Note: the PDK is modified. The flow below ran on ASAP7 with modified .lib files, in which the cells' delays, pin capacitances and power were randomly rescaled. The results are therefore not those of the original ASAP7. The other PDK files (.lef, .gds, wire RC) are unchanged.

File: src/rtl/mul_hilo_ctrl_pkg.sv
// Shared CPU constants used by the HI/LO multiply sequencer and its multiplier.
package mul_hilo_ctrl_pkg;

  localparam int DATA_W = 32;

  localparam logic ST_IDLE = 1'b0;
  localparam logic ST_BUSY = 1'b1;

endpackage

File: src/rtl/mul_hilo_ctrl_mul.sv
// Combinational 32x32 multiplier MUL; returns the low 64 bits of the
// sign- or zero-extended product.
module MUL
  import mul_hilo_ctrl_pkg::*;
(
  input  logic [DATA_W-1:0]   i_a,
  input  logic [DATA_W-1:0]   i_b,
  input  logic                i_signed,
  output logic [2*DATA_W-1:0] o_product
);

  logic [2*DATA_W-1:0] w_aExt;
  logic [2*DATA_W-1:0] w_bExt;

  // The low 64 bits of a 64x64 product are the same whether the extended
  // operands are viewed as signed or unsigned, so one multiplier serves both.
  assign w_aExt    = i_signed ? {{DATA_W{i_a[DATA_W-1]}}, i_a} : {{DATA_W{1'b0}}, i_a};
  assign w_bExt    = i_signed ? {{DATA_W{i_b[DATA_W-1]}}, i_b} : {{DATA_W{1'b0}}, i_b};
  assign o_product = w_aExt * w_bExt;

endmodule

File: src/rtl/mul_hilo_ctrl.sv
// HI/LO sequencer: latches MULT/MULTU operands, holds them for a fixed
// multicycle window, then writes the product to HI/LO. Also handles MTHI/MTLO.
module mul_hilo_ctrl
  import mul_hilo_ctrl_pkg::*;
#(
  parameter int LATENCY = 4,
  parameter int CNT_W   = 4
)(
  input  logic              clk,
  input  logic              rst,
  input  logic              start,
  input  logic              sign_flag,
  input  logic [DATA_W-1:0] A,
  input  logic [DATA_W-1:0] B,
  input  logic              mthi,
  input  logic              mtlo,
  input  logic [DATA_W-1:0] wdata,
  output logic              busy,
  output logic              done,
  output logic [DATA_W-1:0] hi,
  output logic [DATA_W-1:0] lo
);

  logic                r_state;
  logic [CNT_W-1:0]    r_cnt;
  logic [DATA_W-1:0]   r_a;
  logic [DATA_W-1:0]   r_b;
  logic                r_sign;
  logic [DATA_W-1:0]   r_hi;
  logic [DATA_W-1:0]   r_lo;
  logic                r_done;
  logic [2*DATA_W-1:0] w_product;

  // Fed only from the latched operands so the multiplier sees stable inputs
  // for the whole busy window (multicycle path).
  MUL u_mul (
    .i_a       (r_a),
    .i_b       (r_b),
    .i_signed  (r_sign),
    .o_product (w_product)
  );

  always_ff @(posedge clk) begin
    if (rst) begin
      r_state <= ST_IDLE;
      r_cnt   <= '0;
      r_a     <= '0;
      r_b     <= '0;
      r_sign  <= 1'b0;
      r_hi    <= '0;
      r_lo    <= '0;
      r_done  <= 1'b0;
    end else begin
      r_done <= 1'b0;
      case (r_state)
        ST_IDLE: begin
          // MT writes land first; a simultaneous multiply overwrites them later.
          if (mthi) r_hi <= wdata;
          if (mtlo) r_lo <= wdata;
          if (start) begin
            r_a     <= A;
            r_b     <= B;
            r_sign  <= sign_flag;
            r_cnt   <= CNT_W'(LATENCY - 1);
            r_state <= ST_BUSY;
          end
        end
        default: begin
          if (r_cnt == '0) begin
            r_hi    <= w_product[2*DATA_W-1:DATA_W];
            r_lo    <= w_product[DATA_W-1:0];
            r_done  <= 1'b1;
            r_state <= ST_IDLE;
          end else begin
            r_cnt <= r_cnt - CNT_W'(1);
          end
        end
      endcase
    end
  end

  assign busy = (r_state == ST_BUSY);
  assign done = r_done;
  assign hi   = r_hi;
  assign lo   = r_lo;

endmodule

File: config.mk
export PLATFORM = asap7
export DESIGN_NAME = mul_hilo_ctrl
export DESIGN_NICKNAME = d
export VERILOG_FILES = /design/src/rtl/mul_hilo_ctrl_pkg.sv /design/src/rtl/mul_hilo_ctrl_mul.sv /design/src/rtl/mul_hilo_ctrl.sv
export SDC_FILE = /design/constraint.sdc
export NUM_CORES = 2
export LEC_CHECK = 0
export BUFFER_PORTS_ARGS = -buffer_cell BUFx2_ASAP7_75t_R
export CORE_ASPECT_RATIO = 0.9
export CORE_MARGIN = 0.5
export CORE_UTILIZATION = 70
export CORNER = WC
export DETAILED_ROUTE_END_ITERATION = 8
export PLACE_DENSITY = 0.93
export SYNTH_ARGS = -nofsm -noshare
export SYNTH_HDL_FRONTEND = slang
export SYNTH_HIERARCHICAL = 1
export SYNTH_MINIMUM_KEEP_SIZE = 0
export SYNTH_SLANG_ARGS = --single-unit
export WC_NLDM_LIB_FILES = /design/modified/asap7sc7p5t_AO_RVT_SS_nldm_211120.lib /design/modified/asap7sc7p5t_INVBUF_RVT_SS_nldm_220122.lib /design/modified/asap7sc7p5t_OA_RVT_SS_nldm_211120.lib /design/modified/asap7sc7p5t_SIMPLE_RVT_SS_nldm_211120.lib /design/modified/asap7sc7p5t_SEQ_RVT_SS_nldm_220123.lib
File: constraint.sdc
# times in ps, capacitances in fF
create_clock -name clk -period 7030 [get_ports clk]
set_clock_uncertainty 5 [all_clocks]
set_input_delay 1406 -clock clk [delete_from_list [all_inputs] [get_ports clk]]
set_output_delay 1406 -clock clk [all_outputs]
set_load 2 [all_outputs]
File: asap7_excerpts/config.mk
# From asap7/config.mk (excerpt)
# The design's config.mk overrides what is set with ?=.
export DONT_USE_CELLS          = *x1p*_ASAP7* *xp*_ASAP7*
export DONT_USE_CELLS          += SDF* ICG*
export IO_PLACER_H             ?= M4
export IO_PLACER_V             ?= M5
export MIN_ROUTING_LAYER       ?= M2
export MIN_CLK_ROUTING_LAYER   ?= M4
export MAX_ROUTING_LAYER       ?= M7
File: asap7_excerpts/tech.lef
# From asap7/lef/asap7_tech_1x_201209.lef (excerpt)
LAYER M2
  TYPE ROUTING ;
  DIRECTION HORIZONTAL ;
  WIDTH 0.018 ;
  PITCH 0.045 0.036 ;
END M2
LAYER M3
  TYPE ROUTING ;
  DIRECTION VERTICAL ;
  PITCH 0.036 ;
  WIDTH 0.018 ;
END M3
LAYER M4
  TYPE ROUTING ;
  DIRECTION HORIZONTAL ;
  PITCH 0.048 ;
  WIDTH 0.024 ;
END M4
LAYER M5
  TYPE ROUTING ;
  DIRECTION VERTICAL ;
  PITCH 0.048 ;
  WIDTH 0.024 ;
END M5
LAYER M6
  TYPE ROUTING ;
  DIRECTION HORIZONTAL ;
  PITCH 0.064 ;
  WIDTH 0.032 ;
END M6
LAYER M7
  TYPE ROUTING ;
  DIRECTION VERTICAL ;
  PITCH 0.064 ;
  WIDTH 0.032 ;
  TYPE ROUTING ;
  DIRECTION VERTICAL ;
END M7
# From asap7/lef/asap7sc7p5t_28_R_1x_220121a.lef (excerpt)
SITE asap7sc7p5t
  CLASS CORE ;
  SIZE 0.054 BY 0.270 ;
END asap7sc7p5t
File: asap7_excerpts/setRC.tcl
# From asap7/setRC.tcl (excerpt)
# Resistance in kohm and capacitance in fF, per um of wire. Final timing uses extracted values instead.
set_layer_rc -layer M2 -resistance 4.62311E-02 -capacitance 1.84542E-01
set_layer_rc -layer M3 -resistance 3.63251E-02 -capacitance 1.53955E-01
set_layer_rc -layer M4 -resistance 2.03083E-02 -capacitance 1.89434E-01
set_layer_rc -layer M5 -resistance 1.93005E-02 -capacitance 1.71593E-01
set_layer_rc -layer M6 -resistance 1.18619E-02 -capacitance 1.76146E-01
set_layer_rc -layer M7 -resistance 1.25311E-02 -capacitance 1.47030E-01
set_wire_rc -signal -resistance 3.23151E-02 -capacitance 1.73323E-01
set_wire_rc -clock -resistance 5.13971E-02 -capacitance 1.44549E-01
File: asap7_excerpts/modified/cells.lib
/* modified .lib: these are not the original PDK's values */
/* An excerpt, not the whole library; the values are the modified ones that the flow read. Cells:
   for some kinds of gate, the type with the most total area after synthesis. Some cells of the
   worst setup path after layout are included. Delay tables are given for some arcs of that path,
   cut to the rows and columns near its slews and loads. Where several tables fit an arc's edges,
   the slowest sets its delay; tables that set no delay on this path are left out. The other tables
   are samples, cut to their first index points. Units and nominal conditions, the same in each
   file, are given once. Other cells, attributes and tables are omitted. */
/* /design/modified/asap7sc7p5t_AO_RVT_SS_nldm_211120.lib (modified) */
library (asap7sc7p5t_AO_RVT_SS_nldm_211120) {
  delay_model : table_lookup;
  capacitive_load_unit (1,ff);
  leakage_power_unit : "1pW";
  time_unit : "1ps";
  voltage_unit : "1V";
  nom_voltage : 0.63;
  lu_table_template (delay_template_7x7_x1) {
    variable_1 : input_net_transition;
    variable_2 : total_output_net_capacitance;
  }
  cell (AO21x1_ASAP7_75t_R) {
    area : 0.08748;
    leakage_power () {
      value : 1037.12;
    }
    pin (Y) {
      direction : output;
      function : "(A1 * A2) + (B)";
      timing () {
        related_pin : "A2";
        timing_sense : positive_unate;
        timing_type : combinational;
        cell_rise (delay_template_7x7_x1) {
          index_1 ("10, 20, 40");
          index_2 ("0.72, 1.44, 2.88");
          values ( \
            "44.6314, 53.6076, 70.1521", \
            "50.2661, 59.2234, 75.7982", \
            "59.857, 68.8972, 85.4525" \
          );
        }
      }
    }
    pin (A1) {
      direction : input;
      capacitance : 0.40646;
    }
    pin (A2) {
      direction : input;
      capacitance : 0.417319;
    }
    pin (B) {
      direction : input;
      capacitance : 0.418021;
    }
  }
}
/* /design/modified/asap7sc7p5t_INVBUF_RVT_SS_nldm_220122.lib (modified) */
library (asap7sc7p5t_INVBUF_RVT_SS_nldm_211120) {
  lu_table_template (delay_template_7x7_x1) {
    variable_1 : input_net_transition;
    variable_2 : total_output_net_capacitance;
  }
  power_lut_template (power_template_7x7_x1) {
    variable_1 : input_transition_time;
    variable_2 : total_output_net_capacitance;
  }
  cell (BUFx2_ASAP7_75t_R) {
    area : 0.0729;
    leakage_power () {
      value : 1338.99;
    }
    pin (Y) {
      direction : output;
      function : "A";
    }
    pin (A) {
      direction : input;
      capacitance : 0.42546;
    }
  }
  cell (BUFx3_ASAP7_75t_R) {
    area : 0.08748;
    pin (Y) {
      direction : output;
      function : "A";
      timing () {
        related_pin : "A";
        timing_sense : positive_unate;
        timing_type : combinational;
        cell_rise (delay_template_7x7_x1) {
          index_1 ("20, 40, 80, 160, 320");
          index_2 ("23.04, 46.08");
          values ( \
            "75.0318, 124.384", \
            "81.7746, 131.14", \
            "91.8163, 141.166", \
            "105.991, 155.123", \
            "125.284, 174.562" \
          );
        }
      }
    }
    pin (A) {
      direction : input;
      capacitance : 0.493674;
    }
  }
  cell (INVx1_ASAP7_75t_R) {
    area : 0.04374;
    leakage_power () {
      value : 473.796;
    }
    pin (Y) {
      direction : output;
      function : "!A";
      internal_power () {
        related_pin : "A";
        rise_power (power_template_7x7_x1) {
          index_1 ("5, 10, 20");
          index_2 ("0.72, 1.44, 2.88");
          values ( \
            "0.0968372, 0.0983321, 0.0993948", \
            "0.094069, 0.0961998, 0.0974525", \
            "0.0908971, 0.0923703, 0.0939401" \
          );
        }
      }
    }
    pin (A) {
      direction : input;
      capacitance : 0.4688;
    }
  }
  cell (INVx3_ASAP7_75t_R) {
    area : 0.0729;
    pin (Y) {
      direction : output;
      function : "!A";
      timing () {
        related_pin : "A";
        timing_sense : negative_unate;
        timing_type : combinational;
        cell_rise (delay_template_7x7_x1) {
          index_1 ("20, 40, 80, 160");
          index_2 ("11.52, 23.04");
          values ( \
            "45.2644, 77.0147", \
            "55.0726, 86.7202", \
            "73.5168, 106.24", \
            "99.7126, 143.015" \
          );
        }
      }
    }
    pin (A) {
      direction : input;
      capacitance : 1.33016;
    }
  }
}
/* /design/modified/asap7sc7p5t_OA_RVT_SS_nldm_211120.lib (modified) */
library (asap7sc7p5t_OA_RVT_SS_nldm_211120) {
  lu_table_template (delay_template_7x7_x1) {
    variable_1 : input_net_transition;
    variable_2 : total_output_net_capacitance;
  }
  cell (OA211x2_ASAP7_75t_R) {
    area : 0.11664;
    leakage_power () {
      value : 1728.43;
    }
    pin (Y) {
      direction : output;
      function : "(A1 * B * C) + (A2 * B * C)";
      timing () {
        related_pin : "A2";
        timing_sense : positive_unate;
        timing_type : combinational;
        cell_rise (delay_template_7x7_x1) {
          index_1 ("10, 20, 40");
          index_2 ("1.44, 2.88");
          values ( \
            "51.3893, 60.0057", \
            "55.2495, 63.8609", \
            "63.6047, 72.1931" \
          );
        }
      }
    }
    pin (A1) {
      direction : input;
      capacitance : 0.334863;
    }
    pin (A2) {
      direction : input;
      capacitance : 0.356238;
    }
    pin (B) {
      direction : input;
      capacitance : 0.270057;
    }
    pin (C) {
      direction : input;
      capacitance : 0.277615;
    }
  }
}
/* /design/modified/asap7sc7p5t_SIMPLE_RVT_SS_nldm_211120.lib (modified) */
library (asap7sc7p5t_SIMPLE_RVT_SS_nldm_211120) {
  lu_table_template (delay_template_7x7_x1) {
    variable_1 : input_net_transition;
    variable_2 : total_output_net_capacitance;
  }
  power_lut_template (power_template_7x7_x1) {
    variable_1 : input_transition_time;
    variable_2 : total_output_net_capacitance;
  }
  cell (AND2x2_ASAP7_75t_R) {
    area : 0.08748;
    leakage_power () {
      value : 2958.58;
    }
    pin (Y) {
      direction : output;
      function : "(A * B)";
      timing () {
        related_pin : "B";
        timing_sense : positive_unate;
        timing_type : combinational;
        cell_rise (delay_template_7x7_x1) {
          index_1 ("40, 80, 160");
          index_2 ("1.44, 2.88");
          values ( \
            "59.1233, 67.6448", \
            "73.0366, 81.8097", \
            "92.1647, 101.292" \
          );
        }
      }
      internal_power () {
        related_pin : "B";
        rise_power (power_template_7x7_x1) {
          index_1 ("5, 10, 20");
          index_2 ("1.44, 2.88");
          values ( \
            "0.23743, 0.247776", \
            "0.234526, 0.244186", \
            "0.228454, 0.237401" \
          );
        }
      }
    }
    pin (A) {
      direction : input;
      capacitance : 0.317722;
    }
    pin (B) {
      direction : input;
      capacitance : 0.348175;
    }
  }
  cell (FAx1_ASAP7_75t_R) {
    area : 0.20412;
    leakage_power () {
      value : 2557.92;
    }
    pin (CON) {
      direction : output;
      function : "(!A * !B) + (!A * !CI) + (!B * !CI)";
      internal_power () {
        related_pin : "CI";
        when : "(!A * B)";
        rise_power (power_template_7x7_x1) {
          index_1 ("5, 10");
          index_2 ("0.72, 1.44");
          values ( \
            "0.165671, 0.166261", \
            "0.164661, 0.16568" \
          );
        }
      }
    }
    pin (SN) {
      direction : output;
      function : "(A * B * !CI) + (A * !B * CI) + (!A * B * CI) + (!A * !B * !CI)";
      timing () {
        related_pin : "CI";
        timing_sense : positive_unate;
        timing_type : combinational;
        when : "(!A * B)";
        cell_fall (delay_template_7x7_x1) {
          index_1 ("40, 80");
          index_2 ("0.72, 1.44");
          values ( \
            "68.5264, 91.4266", \
            "80.0843, 104.175" \
          );
        }
      }
    }
    pin (A) {
      direction : input;
      capacitance : 1.51328;
    }
    pin (B) {
      direction : input;
      capacitance : 1.65579;
    }
    pin (CI) {
      direction : input;
      capacitance : 1.25649;
    }
  }
  cell (NAND2x1_ASAP7_75t_R) {
    area : 0.08748;
    leakage_power () {
      value : 826.119;
    }
    pin (Y) {
      direction : output;
      function : "(!A) + (!B)";
      timing () {
        related_pin : "A";
        timing_sense : negative_unate;
        timing_type : combinational;
        cell_fall (delay_template_7x7_x1) {
          index_1 ("160, 320");
          index_2 ("2.88, 5.76, 11.52");
          values ( \
            "79.4058, 110.291, 159.875", \
            "101.608, 144.537, 208.231" \
          );
        }
      }
    }
    pin (A) {
      direction : input;
      capacitance : 0.906401;
    }
    pin (B) {
      direction : input;
      capacitance : 0.905955;
    }
  }
  cell (NOR2x1_ASAP7_75t_R) {
    area : 0.08748;
    leakage_power () {
      value : 973.822;
    }
    pin (Y) {
      direction : output;
      function : "(!A * !B)";
      timing () {
        related_pin : "A";
        timing_sense : negative_unate;
        timing_type : combinational;
        cell_rise (delay_template_7x7_x1) {
          index_1 ("5, 10");
          index_2 ("0.72, 1.44");
          values ( \
            "25.5188, 34.0285", \
            "28.5055, 37.0784" \
          );
        }
      }
    }
    pin (A) {
      direction : input;
      capacitance : 0.68635;
    }
    pin (B) {
      direction : input;
      capacitance : 0.697627;
    }
  }
  cell (OR2x2_ASAP7_75t_R) {
    area : 0.08748;
    leakage_power () {
      value : 2024.85;
    }
    pin (Y) {
      direction : output;
      function : "(A) + (B)";
    }
    pin (A) {
      direction : input;
      capacitance : 0.430461;
    }
    pin (B) {
      direction : input;
      capacitance : 0.443007;
    }
  }
  cell (OR3x1_ASAP7_75t_R) {
    area : 0.08748;
    pin (Y) {
      direction : output;
      function : "(A) + (B) + (C)";
      timing () {
        related_pin : "A";
        timing_sense : positive_unate;
        timing_type : combinational;
        cell_fall (delay_template_7x7_x1) {
          index_1 ("40, 80, 160");
          index_2 ("0.72, 1.44");
          values ( \
            "89.2498, 99.2978", \
            "106.483, 117.378", \
            "130.439, 141.282" \
          );
        }
      }
    }
    pin (A) {
      direction : input;
      capacitance : 0.499753;
    }
    pin (B) {
      direction : input;
      capacitance : 0.464922;
    }
    pin (C) {
      direction : input;
      capacitance : 0.465396;
    }
  }
  cell (XNOR2x2_ASAP7_75t_R) {
    area : 0.16038;
    leakage_power () {
      value : 3148.76;
    }
    pin (Y) {
      direction : output;
      function : "(A * B) + (!A * !B)";
      timing () {
        related_pin : "B";
        timing_sense : negative_unate;
        timing_type : combinational;
        when : "!A";
        cell_rise (delay_template_7x7_x1) {
          index_1 ("20, 40");
          index_2 ("1.44, 2.88");
          values ( \
            "57.0727, 63.4526", \
            "63.9345, 70.3252" \
          );
        }
      }
    }
    pin (A) {
      direction : input;
      capacitance : 0.857081;
    }
    pin (B) {
      direction : input;
      capacitance : 0.815851;
    }
  }
}
/* /design/modified/asap7sc7p5t_SEQ_RVT_SS_nldm_220123.lib (modified) */
library (asap7sc7p5t_SEQ_RVT_SS_nldm_220123) {
  lu_table_template (delay_template_7x7) {
    variable_1 : input_net_transition;
    variable_2 : total_output_net_capacitance;
  }
  cell (DFFHQNx1_ASAP7_75t_R) {
    area : 0.2916;
    leakage_power () {
      value : 2896.38;
    }
    pin (QN) {
      direction : output;
      function : "IQN";
      timing () {
        related_pin : "CLK";
        timing_sense : non_unate;
        timing_type : rising_edge;
        cell_fall (delay_template_7x7) {
          index_1 ("10, 20, 40");
          index_2 ("1.44, 2.88, 5.76");
          values ( \
            "143.889, 167.715, 202.377", \
            "150.476, 174.284, 208.96", \
            "162.902, 186.716, 221.398" \
          );
        }
      }
    }
    pin (CLK) {
      direction : input;
      capacitance : 0.388575;
    }
    pin (D) {
      direction : input;
      capacitance : 0.456512;
    }
    ff (IQN,IQNN) {
      clocked_on : "CLK";
      next_state : "!D";
    }
  }
}
Results with the modified .lib:
# After elaboration in Yosys (flattened, before gate mapping)
# Cells that the tools add are included.
[classes]
n_addsub = 1
multipliers = 1
n_eq_ne = 2
mux = 15
n_bitwise = 1
reduce_logical = 9
[op_table]
columns = ["operator", "count"]
rows = [
  ["32-bit 2-to-1 mux", 6],
  ["64-bit 2-to-1 mux", 2],
  ["64-bit by 64-bit multiplier with 64-bit output", 1],
  ["4-bit 2-to-1 mux", 3],
  ["2-bit AND reduction", 4],
  ["2-bit nonzero test", 3],
  ["4-bit zero test", 1],
  ["1-bit 2-to-1 mux", 4],
  ["4-bit by 1-bit subtractor with 4-bit output (second input constant)", 1],
  ["2-bit by 1-bit != test with 1-bit output (second input constant)", 1],
  ["2-bit != test (second input constant)", 1],
  ["2-bit OR reduction", 1],
  ["1-bit inverter", 1],
]
[word_totals]
ff_bits = 135
input_bits = 102
output_inout_bits = 66
elab_cells = 37

# Depth between registers and ports, before layout
[logic_depth]
depth_word = 4
ltp_mapped = 42
mapped_depth_nobuf = 37

# Cells and area by module
# Netlist, hierarchy kept.
[by_module_without_submodules]
columns = ["mod", "instances", "cells_each", "area_per_inst_um2", "seq_area_each_um2"]
rows = [
  ["MUL", 1, 6369, 666.423, 0.000],
  ["mul_hilo_ctrl", 1, 831, 101.535, 39.366],
]

# Worst setup path before layout
# No wires, ideal clock.
[synth_path]
kind = "register to register"
start = "reg r_sign"
end = "reg r_hi[29] (netlist: hi[29])"
setup_time_ps = 14.5
arrival_ps = 2578.0
required_time_ps = 7010.5
path_slack_ps = 4432.4
path_stages_with_launch = 38
path_buffers = 6
period_less_slack_ps = 2597.6
cell_sequence = "DFFHQNx1 > INVx1 > BUFx2 > BUFx2 > BUFx2 > BUFx2 > AND3x1 > BUFx2 > FAx1 > INVx1 > XNOR2x2 > XNOR2x2 > FAx1 > FAx1 > INVx1 > FAx1 > XOR2x2 > XNOR2x2 > [... 2 more ...] > FAx1 > INVx1 > FAx1 > INVx1 > FAx1 > OR2x2 > MAJx2 > OA21x2 > MAJx2 > AO21x1 > AO21x1 > OA211x2 > AND2x2 > OA211x2 > OR4x1 > AO21x1 > OA211x2 > BUFx6f"
[synth_via]
elab_chain_len = 4
elab_cells_between_ends = 5
classes_between = "mul (1); mux (4)"
[synth_rtl]
columns = ["element", "line", "source"]
rows = [
  ["start, declared", "mul_hilo_ctrl.sv:28", "logic r_sign;"],
  ["start signal, assigned", "mul_hilo_ctrl.sv:63", "r_sign <= sign_flag;"],
  ["64-bit 2-to-1 mux (on tied branches)", "mul_hilo_ctrl_mul.sv:17, mul_hilo_ctrl_mul.sv:18", ""],
  ["64-bit by 64-bit multiplier with 64-bit output (*)", "mul_hilo_ctrl_mul.sv:19", "assign o_product = w_aExt * w_bExt;"],
  ["via w_product[61]", "mul_hilo_ctrl.sv:32", "logic [2*DATA_W-1:0] w_product;"],
  ["32-bit 2-to-1 mux (*)", "mul_hilo_ctrl.sv:69", "if (r_cnt == '0) begin"],
  ["32-bit 2-to-1 mux (*)", "mul_hilo_ctrl.sv:55", "case (r_state)"],
  ["end signal, assigned", "mul_hilo_ctrl.sv:58", "if (mthi) r_hi <= wdata;"],
  ["end signal, assigned", "mul_hilo_ctrl.sv:70", "r_hi <= w_product[2*DATA_W-1:DATA_W];"],
  ["end, declared", "mul_hilo_ctrl.sv:29", "logic [DATA_W-1:0] r_hi;"],
]
# The timed path passes the listed nets; every way through them passes the cells marked *. The select of a mux whose other input is x is not followed.
# A chain may end at the register's enable or synchronous reset.

# Worst setup path after layout
[layout_path]
start = "reg r_sign"
end = "reg r_hi[28] (netlist: hi[28])"
# Same word-level chain as after synthesis.

# Use of the excerpt's cells after synthesis
[synth_cells_by_type]
columns = ["cell", "count", "total_area_um2"]
rows = [
  ["FAx1", 1230, 251.068],
  ["INVx1", 2274, 99.465],
  ["AND2x2", 1092, 95.528],
  ["XNOR2x2", 462, 74.096],
  ["DFFHQNx1", 135, 39.366],
  ["BUFx2", 446, 32.513],
  ["NAND2x1", 281, 24.582],
  ["OA211x2", 149, 17.379],
  ["OR2x2", 122, 10.673],
  ["AO21x1", 116, 10.148],
  ["NOR2x1", 92, 8.048],
  ["OR3x1", 47, 4.112],
  ["BUFx3", 14, 1.225],
  ["INVx3", 2, 0.146],
  ["other types (27)", 738, 99.611],
  ["all cells", 7200, 767.958],
]

# Slew, load and delay along the final worst setup path
# Loads are pin plus wire capacitance. Wire resistance can move a delay away from a plain table lookup.
[layout_path_start]
kind = "register to register"
launch_clk_at_ps = 114.4
[layout_arcs]
columns = ["cell", "arc", "edges", "wire_delay_in_ps", "in_slew_ps", "load_fF", "arc_delay_ps"]
rows = [
  ["DFFHQNx1", "CLK -> QN", "rise -> fall", 0.0, 19.9, 1.63, 153.5],
  ["INVx3", "A -> Y", "fall -> rise", 0.2, 76.8, 18.42, 89.6],
  ["BUFx3", "A -> Y", "rise -> rise", 5.1, 135.8, 25.82, 101.1],
  ["AND2x2", "B -> Y", "rise -> rise", 3.9, 141.3, 1.18, 86.0],
  ["BUFx3", "A -> Y", "rise -> rise", 0.2, 31.8, 37.73, 96.4],
  ["NAND2x1", "A -> Y", "rise -> fall", 12.4, 208.1, 7.76, 139.0],
  ["FAx1", "B -> CON", "fall -> rise", 0.4, 177.4, 5.61, 153.5],
  ["FAx1", "CON -> SN", "rise -> fall", 0.0, 218.8, 4.70, 105.9],
  ["NAND2x1", "A -> Y", "fall -> rise", 0.5, 191.0, 3.24, 139.4],
  ["OAI21x1", "B -> Y", "rise -> fall", 0.1, 160.3, 1.56, 61.6],
  ["FAx1", "CI -> SN", "fall -> fall", 0.2, 68.3, 0.81, 79.5],
  ["INVx1", "A -> Y", "fall -> rise", 0.1, 53.2, 2.21, 46.3],
  ["[... 11 more ...]", "--", "--", "--", "--", "--", "--"],
  ["XOR2x2", "B -> Y", "fall -> rise", 0.4, 171.6, 1.48, 104.2],
  ["AND2x2", "A -> Y", "rise -> rise", 0.1, 30.6, 2.41, 58.4],
  ["AND5x1", "C -> Y", "rise -> rise", 0.2, 38.6, 1.06, 99.2],
  ["NAND2x1", "B -> Y", "rise -> fall", 0.1, 44.6, 0.75, 30.0],
  ["OAI21x1", "A2 -> Y", "fall -> rise", 0.1, 32.2, 2.60, 45.1],
  ["AO221x1", "B1 -> Y", "rise -> rise", 0.3, 88.2, 2.42, 120.2],
  ["AOI21x1", "A1 -> Y", "rise -> fall", 0.3, 78.0, 3.14, 76.1],
  ["OR3x1", "A -> Y", "fall -> fall", 0.5, 87.8, 0.49, 105.4],
  ["OA211x2", "B -> Y", "fall -> fall", 0.0, 33.6, 0.81, 79.3],
  ["XNOR2x2", "B -> Y", "fall -> rise", 0.1, 27.8, 0.48, 55.5],
  ["AO21x1", "A2 -> Y", "rise -> rise", 0.0, 16.3, 0.37, 43.9],
  ["OA211x2", "A2 -> Y", "rise -> rise", 0.0, 25.0, 0.55, 52.0],
]
[layout_capture]
arrival_ps = 2974.8
required_time_ps = 7098.1
path_slack_ps = 4123.3

Results with the modified .lib:
==> flow_summary.ini <==
[sta]
slew_viol_final = 0
fin_hold_ws_ps = 178
fmax_mhz = 344
worstMarginPinSlew_ps = 281
rsz0062_at_grt = false
setup_slack_ps = 4123
min_period_ps = 2907
relSlewSlack_pct = 12.0
setup_tns_ps = 0
finalCritPeriodShare_pct = 41.3
finalHoldViolCount = 0
setup_viol = 0

[route]
wl_per_cell_um = 2.76
vias = 55500
via_per_inst = 7.66
first_iter_violations = 1948
drc = 0
first_pass_iters = 7
antenna_left = 0
wl_um = 20000

[clock_network]
clockBufferDepth = 2
ctsResizeCount = 0
cts_made_buffers = 17
hold_buffers = 0
post-cts-setup-buffer-count = 0
clk_pin_slew_ps = 20
clock_latency_ps = 121
cts_tree = built
htree_num_levels = 4
clock-sinks = 135
root_buffer = BUFx8

[critical_path]
path_class = flip-flop to flip-flop
start_kind = flip-flop
cp_common_cell = FAx1
cp_max_fo = 58
slowest_stage = FAx1
required_ps = 7098
endpoint_kind = flip-flop
worst_ep_arrival_time_ps = 2975
rr_worst_depth = 31
slowest_delay_ps = 259

[floorplanning]
die_w_um = 35.9
die_area_um2 = 1160
coreArea_um2 = 1090
initial_utilization_pct = 70.4
die_h_um = 32.4
ios = 168
rows = 116

[global_routing]
grt_pass1_vias = 54300
grt_start_max_net_pins = 72
overflow = 0
grt_pass1_wl_um = 30300
m2_usage_pct = 40.9
gr-usage-m3_pct = 42.4
track_usage_pct = 21.0
grt_busiest_layer = M3
grtUsagem4_pct = 14.7

[logic_synthesis]
syn_inst = 7200
yosys_warnings = 33
syn_area_um2 = 768
synth_largest_area_cell = FAx1
syn_avg_cell_area_um2 = 0.107
synth_top_area_share_pct = 32.7
ys_seq_elements = 135
synth_nets = 8532
synth_cell_types = 41
synth.yosys.seq_area_share_pct = 5.13
synthArstFlopShare_pct = 0
synth.most_common_cell = INVx1
synthTopCellsByArea = FAx1, INVx1, AND2x2, XNOR2x2, DFFHQNx1
synth_common_cells = INVx1, FAx1, AND2x2
synth_ff_type = DFFHQNx1

[finish]
stdcell_count = 7246
drive_above_1_share_pct = 38.5
fillers = 3872
design_area_um2 = 761
area.growth.synth_to_final_pct = -0.853
nets = 8274
utilization_pct = 69.8
antenna_cells = 0

[place]
dpl_worst_slack_ps = 4225
dp_cells = 7212
port_buffers = 167
placed_area_um2 = 753
globalplace.congestion = 0.698
dpl.hpwl_um = 15900

[min_path]
whs_path_depth = 2
worstHoldPathType = flip-flop to flip-flop

[status]
status = finished clean

[power_and_ir_drop]
peakVddDrop_mv = 0.899
pwr_density_cell_nw_per_um2 = 598
p_total_mw = 0.455
p_leak_nw = 9410

[job]
maxCapViolations = 0
[logic make-up (layout without fill, tap and decap cells)]
kind of cell,after synthesis,after routing,synth area share (%)
flip-flops,135,135,5.13
AO/OA/AOI/OAI,417,417,5.89
adder cells (fa/ha/maj),1435,1435,36.2
AND/OR/NAND/NOR,1727,1727,19.8
XOR/XNOR,682,682,14.3
buffers and inverters,2804,2559,18.7
[layout by cell type, fill, tap and decap left out, types with 67 or more instances in the layout]
| master | instances |
|---|---|
| NAND2x1 | 281 |
| AND2x2 | 1092 |
| MAJx2 | 205 |
| AO21x1 | 116 |
| OA21x2 | 70 |
| AND3x1 | 67 |
| DFFHQNx1 | 134 |
| NOR2x1 | 92 |
| FAx1 | 1230 |
| BUFx2 | 171 |
| BUFx3 | 76 |
| OR2x2 | 122 |
| XNOR2x2 | 462 |
| XOR2x2 | 216 |
| INVx1 | 2211 |
| OA211x2 | 149 |
[critical path, delay by kind of cell, from the launching register on]
kind                     cells  cell delay [ps]
AO/OA/AOI/OAI                7              478
XOR/XNOR                     3              247
adder cells (fa/ha/maj)      7              847
buffers and inverters        7              451
flip-flops                   1              153
AND/OR/NAND/NOR              7              657
[report_power, final]
part           switching, mW  internal [mW]  leakage, nW
sequential           0.00155         0.0307          350
clock                0.00944         0.0235          110
combinational          0.174          0.207         8950
total                  0.185          0.261         9410
[worst paths after layout]
path                   startpoint              endpoint  slack [ps]
max           r_sign$_SDFFE_PP0P_   hi[28]$_SDFFE_PP0P_        4123
min          r_b[24]$_SDFFE_PP0P_  r_b[24]$_SDFFE_PP0P_         178
max reg2reg   r_sign$_SDFFE_PP0P_   hi[28]$_SDFFE_PP0P_        4123
min reg2reg  r_b[24]$_SDFFE_PP0P_  r_b[24]$_SDFFE_PP0P_         178
[cell type report]
class	count	area, um2	area share, %
clock buffers	22	6.44	0.846
inverters	2276	101	13.2
repair buffers	251	19.8	2.61
well taps	291	8.49	1.11
clock inverters	10	2.04	0.268
multi-input cells	4261	585	76.8
flip-flops and latches	135	39.4	5.17
[metal layers]
| layer | up-vias | part of all wire, % | wire length (um) |
|---|---|---|---|
| M1 | 16800 | - | - |
| M2 | 30200 | 22 | 4470 |
| M3 | 7283 | 48 | 9660 |
| M4 | 1051 | 24 | 4830 |
| M5 | 90 | 4.4 | 885 |
| M6 | 6 | 0.53 | 106 |
| M7 | - | 0.12 | 23 |
[flip-flops by register name (all words and copies together), names as in the netlist]
| register | flops |
|---|---|
| r_sign | 1 |
| r_b | 32 |
| busy | 1 |
| r_a | 32 |
| r_cnt | 4 |
| done | 1 |
| lo | 32 |
| hi | 32 |
No activity file was read; power rests on OpenSTA's default activity.
